$ cat src/rtl/vga_timing_decoder.sv
// vga_timing_decoder
//   Sink-side VGA timing recovery. Registers incoming hsync/vsync/activevideo/color_px,
//   recovers the current pixel coordinates, measures line/frame geometry and declares
//   lock once LOCK_FRAMES consecutive frames agree.
//
// Parameters
//   HW          width of horizontal counters and measurements (saturating)
//   VW          width of vertical counters and measurements (saturating)
//   LOCK_FRAMES consecutive matching frames needed for lock (1..7)
//
// Ports
//   clk, rst              pixel clock, synchronous active-high reset
//   hsync, vsync          active-low syncs
//   activevideo, color_px data enable and 3-bit RGB pixel (bit 2 = R, bit 0 = B)
//   px_valid, color_out   registered enable / pixel (pixel zeroed when not valid)
//   x_px, y_px            coordinates of the current visible pixel, 0 when not valid
//   line_start            one-cycle pulse per hsync falling edge
//   frame_start           one-cycle pulse per vsync falling edge
//   h_total, v_total      clocks per line, lines per frame (last measurement)
//   h_active, v_active    visible pixels per line, visible lines per frame
//   locked, lock_lost     lock status and one-cycle pulse on losing lock
//   err_count             (only with VGA_DEC_ERRCNT_EN) saturating error counter
//
// Optional feature macro: VGA_DEC_ERRCNT_EN adds err_count.
module vga_timing_decoder #(
  parameter int unsigned HW          = 11,
  parameter int unsigned VW          = 10,
  parameter int unsigned LOCK_FRAMES = 2
) (
  input  logic          clk,
  input  logic          rst,
  input  logic          hsync,
  input  logic          vsync,
  input  logic          activevideo,
  input  logic [2:0]    color_px,
  output logic          px_valid,
  output logic [2:0]    color_out,
  output logic [9:0]    x_px,
  output logic [9:0]    y_px,
  output logic          line_start,
  output logic          frame_start,
  output logic [HW-1:0] h_total,
  output logic [VW-1:0] v_total,
  output logic [HW-1:0] h_active,
  output logic [VW-1:0] v_active,
  output logic          locked,
  output logic          lock_lost
`ifdef VGA_DEC_ERRCNT_EN
  ,
  output logic [7:0]    err_count
`endif
);

  localparam logic [HW-1:0] HMax      = {HW{1'b1}};
  localparam logic [VW-1:0] VMax      = {VW{1'b1}};
  localparam logic [9:0]    CMax      = 10'h3ff;
  localparam logic [2:0]    LockFrames = 3'(LOCK_FRAMES);

  typedef enum logic [1:0] {StSearch, StMeasure, StLocked} state_e;

  // Input stage and edge-detect history
  logic       s_hs_q, s_vs_q, s_de_q;
  logic [2:0] s_color_q;
  logic       p_hs_q, p_vs_q, p_de_q;
  logic       armed_q;
  logic       hs_fall, vs_fall, de_fall;

  // Counters
  logic [HW-1:0] hc_q, hc_d, hc_inc, h_total_d;
  logic [VW-1:0] vc_q, vc_d, vc_line, v_total_d;
  logic [HW-1:0] hac_q, hac_d, h_active_d;
  logic [VW-1:0] vac_q, vac_d, vac_line, v_active_d;
  logic [9:0]    xc_q, xc_d, yc_q, yc_d;
  logic          line_err_q, line_err_d, line_err_eval, h_mismatch;
  logic          hc_sat_rise, frame_match;

  // Lock FSM
  state_e     state_q, state_d;
  logic [2:0] mc_q, mc_d, mc_inc;
  logic       lock_lost_d;

  assign hs_fall = p_hs_q & ~s_hs_q;
  assign vs_fall = p_vs_q & ~s_vs_q;
  assign de_fall = p_de_q & ~s_de_q;

  always_comb begin
    hc_inc     = (hc_q == HMax) ? hc_q : hc_q + 1'b1;
    hc_d       = hs_fall ? '0 : hc_inc;
    h_total_d  = hs_fall ? hc_inc : h_total;
    h_mismatch = hs_fall && (hc_inc != h_total);
    // A line closing in the vs_fall cycle still belongs to the frame being judged.
    line_err_eval = line_err_q | h_mismatch;
    line_err_d    = vs_fall ? 1'b0 : line_err_eval;

    vc_line   = (hs_fall && (vc_q != VMax)) ? vc_q + 1'b1 : vc_q;
    vc_d      = vs_fall ? '0 : vc_line;
    v_total_d = vs_fall ? vc_line : v_total;

    hac_d      = de_fall ? '0 : ((s_de_q && (hac_q != HMax)) ? hac_q + 1'b1 : hac_q);
    h_active_d = de_fall ? hac_q : h_active;
    vac_line   = (de_fall && (vac_q != VMax)) ? vac_q + 1'b1 : vac_q;
    vac_d      = vs_fall ? '0 : vac_line;
    v_active_d = vs_fall ? vac_line : v_active;

    xc_d = de_fall ? '0 : ((s_de_q && (xc_q != CMax)) ? xc_q + 1'b1 : xc_q);
    yc_d = vs_fall ? '0 : ((de_fall && (yc_q != CMax)) ? yc_q + 1'b1 : yc_q);

    hc_sat_rise = (hc_q != HMax) && (hc_d == HMax);
    frame_match = !line_err_eval && (v_total_d == v_total) && (hc_q != HMax);
  end

  always_comb begin
    state_d     = state_q;
    mc_d        = mc_q;
    lock_lost_d = 1'b0;
    mc_inc      = mc_q + 3'd1;
    unique case (state_q)
      StSearch: begin
        if (vs_fall) begin
          state_d = StMeasure;
          mc_d    = '0;
        end
      end
      StMeasure: begin
        if (vs_fall) begin
          if (frame_match) begin
            mc_d = mc_inc;
            if (mc_inc >= LockFrames) state_d = StLocked;
          end else begin
            mc_d = '0;
          end
        end
      end
      StLocked: begin
        if ((vs_fall && !frame_match) || hc_sat_rise) begin
          state_d     = StSearch;
          mc_d        = '0;
          lock_lost_d = 1'b1;
        end
      end
      default: state_d = StSearch;
    endcase
  end

`ifdef VGA_DEC_ERRCNT_EN
  logic       line_err_set;
  logic [8:0] err_sum;
  logic [7:0] err_d;
  always_comb begin
    line_err_set = h_mismatch && !line_err_q && (state_q == StLocked);
    err_sum      = {1'b0, err_count} + {8'd0, line_err_set} + {8'd0, lock_lost_d};
    err_d        = err_sum[8] ? 8'hff : err_sum[7:0];
  end

  always_ff @(posedge clk) begin
    if (rst) err_count <= '0;
    else     err_count <= err_d;
  end
`endif

  always_ff @(posedge clk) begin
    if (rst) begin
      // Syncs idle high so a sync already low at release is not an edge.
      s_hs_q      <= 1'b1;
      s_vs_q      <= 1'b1;
      s_de_q      <= 1'b0;
      s_color_q   <= '0;
      p_hs_q      <= 1'b1;
      p_vs_q      <= 1'b1;
      p_de_q      <= 1'b0;
      armed_q     <= 1'b0;
      hc_q        <= '0;
      vc_q        <= '0;
      hac_q       <= '0;
      vac_q       <= '0;
      xc_q        <= '0;
      yc_q        <= '0;
      line_err_q  <= 1'b0;
      state_q     <= StSearch;
      mc_q        <= '0;
      px_valid    <= 1'b0;
      color_out   <= '0;
      x_px        <= '0;
      y_px        <= '0;
      line_start  <= 1'b0;
      frame_start <= 1'b0;
      h_total     <= '0;
      v_total     <= '0;
      h_active    <= '0;
      v_active    <= '0;
      locked      <= 1'b0;
      lock_lost   <= 1'b0;
    end else begin
      s_hs_q    <= hsync;
      s_vs_q    <= vsync;
      s_de_q    <= activevideo;
      s_color_q <= color_px;
      // First sample after reset seeds the history with the pin itself.
      p_hs_q    <= armed_q ? s_hs_q : hsync;
      p_vs_q    <= armed_q ? s_vs_q : vsync;
      p_de_q    <= armed_q ? s_de_q : activevideo;
      armed_q   <= 1'b1;

      hc_q       <= hc_d;
      vc_q       <= vc_d;
      hac_q      <= hac_d;
      vac_q      <= vac_d;
      xc_q       <= xc_d;
      yc_q       <= yc_d;
      line_err_q <= line_err_d;
      state_q    <= state_d;
      mc_q       <= mc_d;

      px_valid    <= s_de_q;
      color_out   <= s_de_q ? s_color_q : 3'd0;
      x_px        <= s_de_q ? xc_q : 10'd0;
      y_px        <= s_de_q ? yc_q : 10'd0;
      line_start  <= hs_fall;
      frame_start <= vs_fall;
      h_total     <= h_total_d;
      v_total     <= v_total_d;
      h_active    <= h_active_d;
      v_active    <= v_active_d;
      locked      <= (state_d == StLocked);
      lock_lost   <= lock_lost_d;
    end
  end

endmodule

$ cat config.mk
export PLATFORM = ihp-sg13g2
export DESIGN_NAME = vga_timing_decoder
export DESIGN_NICKNAME = d
export VERILOG_FILES = /design/src/rtl/vga_timing_decoder.sv
export SDC_FILE = /design/constraint.sdc
export NUM_CORES = 1
export LEC_CHECK = 0
export BUFFER_PORTS_ARGS = -buffer_cell sg13g2_buf_4
export CAP_MARGIN = 5
export CORE_MARGIN = 24
export CORE_UTILIZATION = 59
export DETAILED_ROUTE_END_ITERATION = 10
export PLACE_DENSITY = 0.9
export SLEW_MARGIN = 30
export SYNTH_ARGS = -nofsm -noshare
export SYNTH_HDL_FRONTEND = slang
export SYNTH_SLANG_ARGS = --single-unit
export TNS_END_PERCENT = 5
$ cat constraint.sdc
create_clock -name clk -period 1.9 [get_ports clk]
set_input_delay 0.095 -clock clk [delete_from_list [all_inputs] [get_ports clk]]
set_output_delay 0.095 -clock clk [all_outputs]
set_load 0.1 [all_outputs]
==> results of run 1 <==
[worst paths after layout]
check	startpoint	endpoint	slack (ns)	depth (start not counted)
hold / removal	s_color_q[0]$_SDFF_PP0_	color_out[0]$_SDFF_PP0_	0.25	1
setup / recovery	vc_q[7]$_SDFF_PP0_	mc_q[2]$_SDFFE_PP0P_	0.14	9
hold reg to reg	s_color_q[0]$_SDFF_PP0_	color_out[0]$_SDFF_PP0_	0.25	1
setup reg to reg	vc_q[7]$_SDFF_PP0_	mc_q[2]$_SDFFE_PP0P_	0.14	9
[power groups by stage]
stage	clock network [W]	registers, W	logic [W]
floorplan	0	0.00431	0.000174
global placement	0	0.00428	0.000255
detailed placement	0	0.00429	0.000258
CTS	0.00362	0.00425	0.000271
global route	0.00377	0.00426	0.000311
finish	0.00360	0.00425	0.000279
[worst max-delay path: stages, from the launching register on]
cell,delay [ns]
dfrbpq_1,0.28
nand3_1,0.26
nor3_1,0.14
o21ai_1,0.14
a21o_1,0.15
nor4_2,0.18
a22oi_1,0.13
nor3_2,0.14
nor2b_1,0.13
a21o_1,0.07
[sequential cells by signal, summed over array words and instances, names as in the netlist, 3 cells and up]
| signal | count |
|---|---|
| h_active | 11 |
| v_active | 10 |
| yc_q | 10 |
| h_total | 11 |
| vac_q | 10 |
| hc_q | 11 |
| mc_q | 3 |
| vc_q | 10 |
| y_px | 10 |
| x_px | 10 |
| hac_q | 11 |
| s_color_q | 3 |
| color_out | 3 |
| xc_q | 10 |
| v_total | 10 |
[placed cells by master, fill, tap and decap left out, types with 10 or more instances in the layout]
| cell type | instances |
|---|---|
| o21ai_1 | 36 |
| and2_1 | 54 |
| nand2b_1 | 20 |
| xor2_1 | 27 |
| a22oi_1 | 10 |
| nor2_1 | 107 |
| buf_8 | 33 |
| xnor2_1 | 17 |
| a21o_1 | 11 |
| buf_4 | 79 |
| nand2_1 | 86 |
| nor3_1 | 17 |
| nand4_1 | 14 |
| dfrbpq_1 | 146 |
| a21oi_1 | 60 |
| nand3_1 | 30 |
| tiehi | 147 |
| buf_16 | 16 |
| inv_1 | 33 |
| buf_1 | 47 |
| nor2b_1 | 21 |
[metal layers]
layer   up-vias  track usage, %  share of wire [%]
Metal1     3209               -                  -
Metal2     2645            22.1                 57
Metal3      130            12.0                 40
Metal4        0           0.135                2.8
Metal5        -               0                  0
[cell families after synthesis]
family	share of synthesized area (%)
compound gates	9.07
xor+xnor	4.75
buf+inv	5.65
flops	53.5
mux	0.418
other cells	0.0539
simple gates	26.5
[cell usage after synthesis, types with 5 or more instances]
library cell,number
a21o_1,11
a21oi_1,60
a22oi_1,10
and2_1,55
and3_1,8
and4_1,10
buf_1,33
buf_2,9
buf_4,5
buf_8,9
dfrbpq_1,147
inv_1,20
nand2_1,86
nand2b_1,21
nand3_1,30
nand3b_1,8
nand4_1,14
nor2_1,107
nor2b_1,21
nor3_1,18
nor4_2,5
o21ai_1,36
or2_1,6
xnor2_1,17
xor2_1,27
[metrics by stage]
step	cells	TNS (ns)	worst slack, ns
final	1090	0	0.144
after global routing	1090	-0.00865	-0.00865
after CTS	1085	0	0.0176
after detailed placement	1015	0	0.0360
after global placement	1015	0	0.167
after floorplan	946	0	0.235
[final cells by class]
type,count,area (um^2)
multi-input cells,575,5500
flip-flops and latches,147,7200
clock inverters,13,70.8
clock buffers,49,1500
repair buffers,139,1660
fillers,911,5100
inverters,20,109
tie cells,147,1070
[timing repair]
action                                 in CTS  in global routing
hold buffers                                8                  0
setup endpoints to repair                   0                  6
endpoints found under the hold margin       9                  0
setup buffers                               0                  5
resized for setup                           0                 12
==> summary.txt, run 1 <==
Floorplanning
  • Die Wd: 199 um
  • Starting density of the core: 60.6%
  • IO Pins: 78
  • Tap cell count: 0
  • Die footprint: 39600 um^2
  • Die Height: 199 um
  • Row cnt: 39
  • Core ar.: 22200 um^2

Pwr
  • Clock power share: 44.2%
  • Comb pwr share: 3.4%
  • LEAKAGE: 440 nW
  • PwrDens: 475 nW/um^2
  • Switch share: 15.9%
  • Pint: 0.00684 W
  • VDD IR max: 0.00384 V
  • Overall power: 0.00813 W
  • P_sw: 0.00129 W
  • Power share of the sequential group: 52.3%

Detailed routing
  • Via density: 5.49
  • Metal3 wire length: 9.80 mm
  • # DRC: 0
  • Post-route ant nets: 0
  • WL per Instance: 22.3 um
  • Via count: 5984
  • Metal2 WL: 13.8 mm
  • Metal4 wire len: 676 um
  • Total Routed Length: 24.3 mm
  • 1st-pass router iterations: 4
  • Drt initial violations: 327

STA
  • Count of final hold-check violations: 0
  • Final period utilization: 92.4%
  • Relative slew slack: 86.4%
  • Worst-margin pin slew: 0.342 ns
  • Final Setup Violations: 0
  • Number of max-fanout violations in the final report: 1
  • Tmin final: 1.76 ns
  • Fin Clk Skew: 0.00668 ns
  • Max Fclk: 569 MHz
  • Worst Hold Slack: 0.254 ns
  • Max-slew violations: 0

Finish
  • Area Growth Syn to Fin: 27.3%
  • Ant diodes: 0
  • Finished Cell Area: 17100 um^2
  • Nets: 1087
  • Share of cells above drive strength 1: 14.1%
  • Core Util, Final: 77.1%

Worst setup path
  • Arr. time, crit path: 2.00 ns
  • Worst-path fanout max: 8
  • Crit Path Class: reg2reg
  • Crit path capture type: flop
  • Setup crit start kind: flop
  • Worst path required time: 2.15 ns

Hold path
  • Hold Crit Class: reg2reg

GRT
  • Largest net degree at the start of global routing: 17
  • Grt ovf: 0
  • Total GRT Usage: 8.28%
  • Initial antenna violation count: 0
  • First-pass GRT wire length: 38.4 mm
  • Vias in the first global route: 6052

Placement
  • DP HPWL: 17.7 mm
  • Port bufs: 77
  • GP Congestion: 0.516
  • Placed Instance Area: 15300 um^2

CTS
  • CTS Sinks: 147
  • Clock slew at reported path FFs: 0.03 ns
  • CTS tree: built
  • Clk buf depth: 3
  • Clock Latency Late Sink: 0.37 ns
  • H-tree levels: 5
  • CTS root buf: buf_8
  • CTS buffer count: 49

Yosys
  • Mapped Cells: 800
  • Synth top area share: 53.5%
  • Synth unique cells: 38
  • Cell taking the most area after synthesis: dfrbpq_1
  • Cell Area, Synth: 13500 um^2
  • Synth Flop Type: dfrbpq_1
  • Largest cells by area after synthesis: dfrbpq_1 (54%), nor2_1 (5.8%), nand2_1 (4.6%)
  • Synth Register Bits: 147
  • Sequential area share after synthesis: 53.5%
  • Ys Warns: 1
  • Synthesized area per cell: 16.8 um^2

Run status
  • Status: finished, violations left
  • Violated checks: fanout limit

Flow run
  • Max-cap viol count: 0
No activity file was read; power rests on OpenSTA's default activity.
==> inputs of run 2 (changes only) <==
==> constraint.sdc (replaced) <==
create_clock -name clk -period 1.9 [get_ports clk]
set_input_delay 0.38 -clock clk [delete_from_list [all_inputs] [get_ports clk]]
set_output_delay 0.38 -clock clk [all_outputs]
set_load 0.1 [all_outputs]
==> summary.txt, run 2 (synthesized netlist as in run 1, its figures left out) <==
GRT
  • Grt Metal3 use: 12.0%
  • Grt ovf: 0
  • Metal4 GRT Util: 0.0563%
  • Total GRT Usage: 8.36%
  • Grt Metal2 use: 22.6%
  • Vias in the first global route: 6009
  • First-pass GRT wire length: 38.5 mm
  • Peak-usage layer in the global routing report: Metal2
  • Initial antenna violation count: 0
  • Largest net degree at the start of global routing: 17

Finish
  • Nets: 1080
  • Share of cells above drive strength 1: 13.2%
  • Area Growth Syn to Fin: 26.1%
  • Ant diodes: 0
  • Commonest non-fill, non-tap cells in the layout: dfrbpq_1 (147), tiehi (147), nor2_1 (107)

Hold path
  • Hold Crit Class: in2reg

CTS
  • Clock slew at reported path FFs: 0.02 ns
  • CTS root buf: buf_8
  • Clock Latency Late Sink: 0.37 ns
  • H-tree levels: 5
  • Clk buf depth: 3
  • CTS Sinks: 147
  • CTS buffer count: 49
  • CTS tree: built

Detailed routing
  • Total Routed Length: 24.2 mm
  • Post-route ant nets: 0
  • Via count: 6038
  • Drt initial violations: 277
  • # DRC: 0
  • WL per Instance: 22.3 um
  • 1st-pass router iterations: 4
  • Via density: 5.58

Worst setup path
  • Worst-path fanout max: 8
  • Worst R2R Setup Slack: 0.13 ns
  • Worst path top cell family by delay: simple AND/OR/NAND/NOR gates
  • Crit Path Class: reg2reg
  • Crit path capture type: flop
  • Crit path cell chain: nand3b_1 > buf_2 > buf_1 > or3_2 > a21o_1 > a22oi_1 > and4_1 > a22oi_1 > nor3_2 > nor2b_1 > a21o_1
  • Worst path required time: 2.15 ns
  • Setup crit start kind: flop
  • CP peak stage delay: 0.20 ns
  • CP Buf/Inv Count: 2
  • Arr. time, crit path: 2.02 ns
  • CP max stage cell: dfrbpq_1

STA
  • Max Fclk: 565 MHz
  • Worst-margin pin slew: 0.302 ns
  • Count of final hold-check violations: 0
  • Number of max-fanout violations in the final report: 1
  • Setup TNS: 0 ns
  • Max-slew violations: 0
  • Tmin final: 1.77 ns
  • Relative slew slack: 88.0%
  • Final Setup Violations: 0
  • Final period utilization: 93.2%
  • RSZ-0062 raised after global routing: false
  • Fin Clk Skew: 0.00990 ns
  • Worst Hold Slack: 0.171 ns

Pwr
  • VDD IR max: 0.00681 V
  • LEAKAGE: 449 nW
  • PwrDens: 480 nW/um^2

Placement
  • GP Congestion: 0.517
  • Port bufs: 77
  • DP HPWL: 17.3 mm

Floorplanning
  • Die Wd: 199 um
  • Row cnt: 39
  • IO Pins: 78
  • Tap cell count: 0
  • Die Height: 199 um
  • Core ar.: 22200 um^2
  • Starting density of the core: 60.6%
  • Die footprint: 39600 um^2

Run status
  • Violated checks: fanout limit
  • Status: finished, violations left

Flow run
  • Max-cap viol count: 0
-- run 2: final cells by class --
type | count | area (um^2)
tie cells | 147 | 1070
fillers | 925 | 5260
multi-input cells | 575 | 5490
clock buffers | 49 | 1500
clock inverters | 13 | 70.8
inverters | 20 | 109
flip-flops and latches | 147 | 7200
repair buffers | 132 | 1520
-- run 2: worst reg2reg max path, stage delays in order, from the launching register on --
cell and delay (ns):
dfrbpq_1 0.20, nand3b_1 0.10, buf_2 0.14, buf_1 0.11, or3_2 0.20, a21o_1 0.15, a22oi_1 0.09, and4_1 0.20
a22oi_1 0.10, nor3_2 0.15, nor2b_1 0.13, a21o_1 0.07
-- run 2: path summary, 6_finish.rpt --
kind | startpoint | endpoint | cells after the start
hold reg to reg | s_color_q[1]$_SDFF_PP0_ | color_out[1]$_SDFF_PP0_ | 1
hold / removal | rst | v_total[4]$_SDFF_PP0_ | 2
setup / recovery | vc_q[0]$_SDFF_PP0_ | mc_q[2]$_SDFFE_PP0P_ | 11
setup reg to reg | vc_q[0]$_SDFF_PP0_ | mc_q[2]$_SDFFE_PP0P_ | 11
-- run 2: timing repair --
| item | 4_1_cts | 5_1_grt |
|---|---|---|
| setup buffers | 0 | 3 |
| hold buffers | 0 | 0 |
| resized for setup | 0 | 1 |
| endpoints found under the setup margin | 0 | 3 |
-- run 2: power breakdown --
group / total, W / internal, W / switching [W]
Clock: 0.00362 / 0.00251 / 0.00111
Sequential: 0.00425 / 0.00423 / 0.0000228
Combinational: 0.000269 / 0.0000821 / 0.000186
-- run 2: routing by layer --
layer | up-vias | share of wire [%] | routed length, um
Metal1 | 3200 | - | -
Metal2 | 2699 | 56 | 13600
Metal3 | 136 | 40 | 9780
Metal4 | 3 | 3.1 | 744
Metal5 | - | 0.087 | 21
-- run 2: stage by stage --
step	cells	power (W)	setup slack (ns)	utilization, %	instance area [um^2]
finish	1083	0.00814	0.129	76.3	17000
global route	1083	0.00835	0.00139	76.3	17000
CTS	1080	0.00816	0.142	76.2	16900
detailed placement	1018	0.00454	0.145	69.1	15400
global placement	1018	0.00454	0.212	69.1	15400
floorplan	946	0.00449	0.235	-	14500
==> inputs of run 3 (changes only) <==
--- a/config.mk
+++ b/config.mk
@@ -10,5 +10,6 @@
 export CORE_MARGIN = 24
-export CORE_UTILIZATION = 59
+export CORE_UTILIZATION = 53
 export DETAILED_ROUTE_END_ITERATION = 10
-export PLACE_DENSITY = 0.9
+export PLACE_DENSITY = 0.86
+export SKIP_CTS_REPAIR_TIMING = 1
 export SLEW_MARGIN = 30
==> constraint.sdc (replaced) <==
create_clock -name clk -period 1.45 [get_ports clk]
set_input_delay 0.2175 -clock clk [delete_from_list [all_inputs] [get_ports clk]]
set_output_delay 0.2175 -clock clk [all_outputs]
set_load 0.1 [all_outputs]
==> summary.txt, run 3 (synthesized netlist as in run 1, its figures left out) <==
Placement
  • GP Congestion: 0.489
  • Cell Count Post-Placement: 1103
  • Port bufs: 77
  • DP HPWL: 19.4 mm
  • Placed Instance Area: 16100 um^2

Finish
  • Multi-input gate area in the final layout: 5500 um^2
  • Finished Cell Area: 17700 um^2
  • Most common cell after layout, fill and taps aside: tiehi
  • Non-filler cells, final: 1171
  • Commonest non-fill, non-tap cells in the layout: tiehi (147), dfrbpq_1 (144), buf_1 (120)
  • Area Growth Syn to Fin: 31.8%
  • Fillers: 1101
  • Sequential Area: 7210 um^2
  • Share of cells above drive strength 1: 14.3%
  • Ant diodes: 0
  • Nets: 1167

CTS
  • CTS tree: built
  • CTS buffer count: 49
  • CTS Sinks: 147
  • Clock slew at reported path FFs: 0.03 ns
  • H-tree levels: 5
  • Clock Latency Late Sink: 0.37 ns
  • Clk buf depth: 3
  • CTS root buf: buf_8

GRT
  • Peak-usage layer in the global routing report: Metal2
  • Grt Metal2 use: 21.0%
  • Grt Metal3 use: 11.8%
  • Initial antenna violation count: 0
  • First-pass GRT wire length: 40.1 mm
  • Metal4 GRT Util: 0.114%
  • Grt ovf: 0
  • Total GRT Usage: 7.95%
  • Vias in the first global route: 6298
  • Largest net degree at the start of global routing: 17

Floorplanning
  • Tap cell count: 0
  • IO Pins: 78
  • Core ar.: 24600 um^2
  • Die footprint: 43000 um^2
  • Starting density of the core: 54.6%
  • Row cnt: 41
  • Die Wd: 207 um
  • Die Height: 207 um

STA
  • Max Fclk: 583 MHz
  • Number of max-fanout violations in the final report: 1
  • Final critical-path setup slack: -0.267 ns
  • Final Setup Violations: 7
  • Final period utilization: 118%
  • Count of final hold-check violations: 0
  • Max-slew violations: 0
  • RSZ-0062 raised after global routing: true
  • Tmin final: 1.72 ns
  • Fin Clk Skew: 0.0124 ns
  • Relative slew slack: 87.5%
  • Worst Hold Slack: 0.0227 ns
  • Worst-margin pin slew: 0.315 ns

Pwr
  • Comb pwr share: 3.5%
  • Pint: 0.00897 W
  • Switch share: 15.9%
  • LEAKAGE: 556 nW
  • P_sw: 0.00170 W
  • PwrDens: 602 nW/um^2
  • VDD IR max: 0.0137 V
  • Power share of the sequential group: 52.2%
  • Clock power share: 44.3%

Worst setup path
  • CP max stage cell: or3_2
  • Worst-path fanout max: 4
  • Crit path cell chain: nand3b_1 > buf_2 > or3_2 > a21o_1 > a22oi_1 > and4_1 > a22oi_1 > nor3_2 > nor2b_2 > a21o_1
  • CP peak stage delay: 0.19 ns
  • Crit Path Class: reg2reg
  • Setup crit start kind: flop
  • Arr. time, crit path: 1.97 ns
  • Worst path required time: 1.70 ns
  • Crit path capture type: flop

Run status
  • Violated checks: fanout limit, setup timing
  • Status: finished, violations left

Hold path
  • Hold Crit Class: in2reg

Detailed routing
  • Via count: 6275
  • Post-route ant nets: 0
  • Drt initial violations: 277
  • # DRC: 0
  • WL per Instance: 21.7 um
  • Total Routed Length: 25.4 mm
  • Via density: 5.36
  • 1st-pass router iterations: 4

Flow run
  • Max-cap viol count: 0
run 3: changes by cell type in the layout (fill, tap and decap cells not counted), moves of 3 or more:
cell,before,now
buf_1,54,120
buf_2,1,16
dfrbpq_2,0,3
buf_8,33,36
dfrbpq_1,147,144
dlygate4sd3_1,0,3
run 3: critical path, delay by kind of cell, from the launching register on:
family | cells | cell delay (ns)
AO/OA/AOI/OAI | 4 | 0.42
buffers and inverters | 1 | 0.14
AND/OR/NAND/NOR | 5 | 0.85
flip-flops | 1 | 0.18
run 3: per-layer routing:
layer | wire length [um] | share of wire [%]
Metal4 | 856 | 3.4
Metal5 | 0 | 0
Metal2 | 14300 | 56
Metal3 | 10200 | 40
run 3: final cells by class:
cell class | count | share of cell area (%)
clock buffer | 50 | 8.53
timing repair buffer | 219 | 12.8
multi-input combinational | 575 | 31.0
inverter | 20 | 0.614
sequential | 147 | 40.7
clock inverter | 13 | 0.399
tie | 147 | 6.02
run 3: final timing paths:
| check | start | endpoint | slack [ns] | cells past startpoint |
|---|---|---|---|---|
| worst min-delay path | activevideo | s_de_q$_SDFF_PP0_ | 0.02 | 2 |
| worst min register to register | s_color_q[0]$_SDFF_PP0_ | color_out[0]$_SDFF_PP0_ | 0.25 | 1 |
| worst max register to register | vc_q[0]$_SDFF_PP0_ | mc_q[2]$_SDFFE_PP0P_ | -0.27 | 10 |
| worst max-delay path | vc_q[0]$_SDFF_PP0_ | mc_q[2]$_SDFFE_PP0P_ | -0.27 | 10 |
run 3: through the flow:
stage	TNS, ns	utilization [%]	total power (W)	worst slack [ns]
floorplan	-0.805	-	0.00588	-0.161
global placement	-0.798	65.2	0.00597	-0.158
detailed placement	-1.36	65.2	0.00597	-0.247
CTS	-1.49	71.7	0.0107	-0.264
global route	-2.44	72.0	0.0110	-0.386
finish	-1.38	72.0	0.0107	-0.267
run 3: power by group through the flow:
| stage | sequential (W) | clock (W) | combinational, W |
|---|---|---|---|
| final | 0.00557 | 0.00472 | 0.000377 |
| after global routing | 0.00557 | 0.00498 | 0.000419 |
| after CTS | 0.00557 | 0.00477 | 0.000364 |
| after detailed placement | 0.00561 | 0 | 0.000361 |
| after global placement | 0.00561 | 0 | 0.000354 |
| after floorplan | 0.00565 | 0 | 0.000228 |
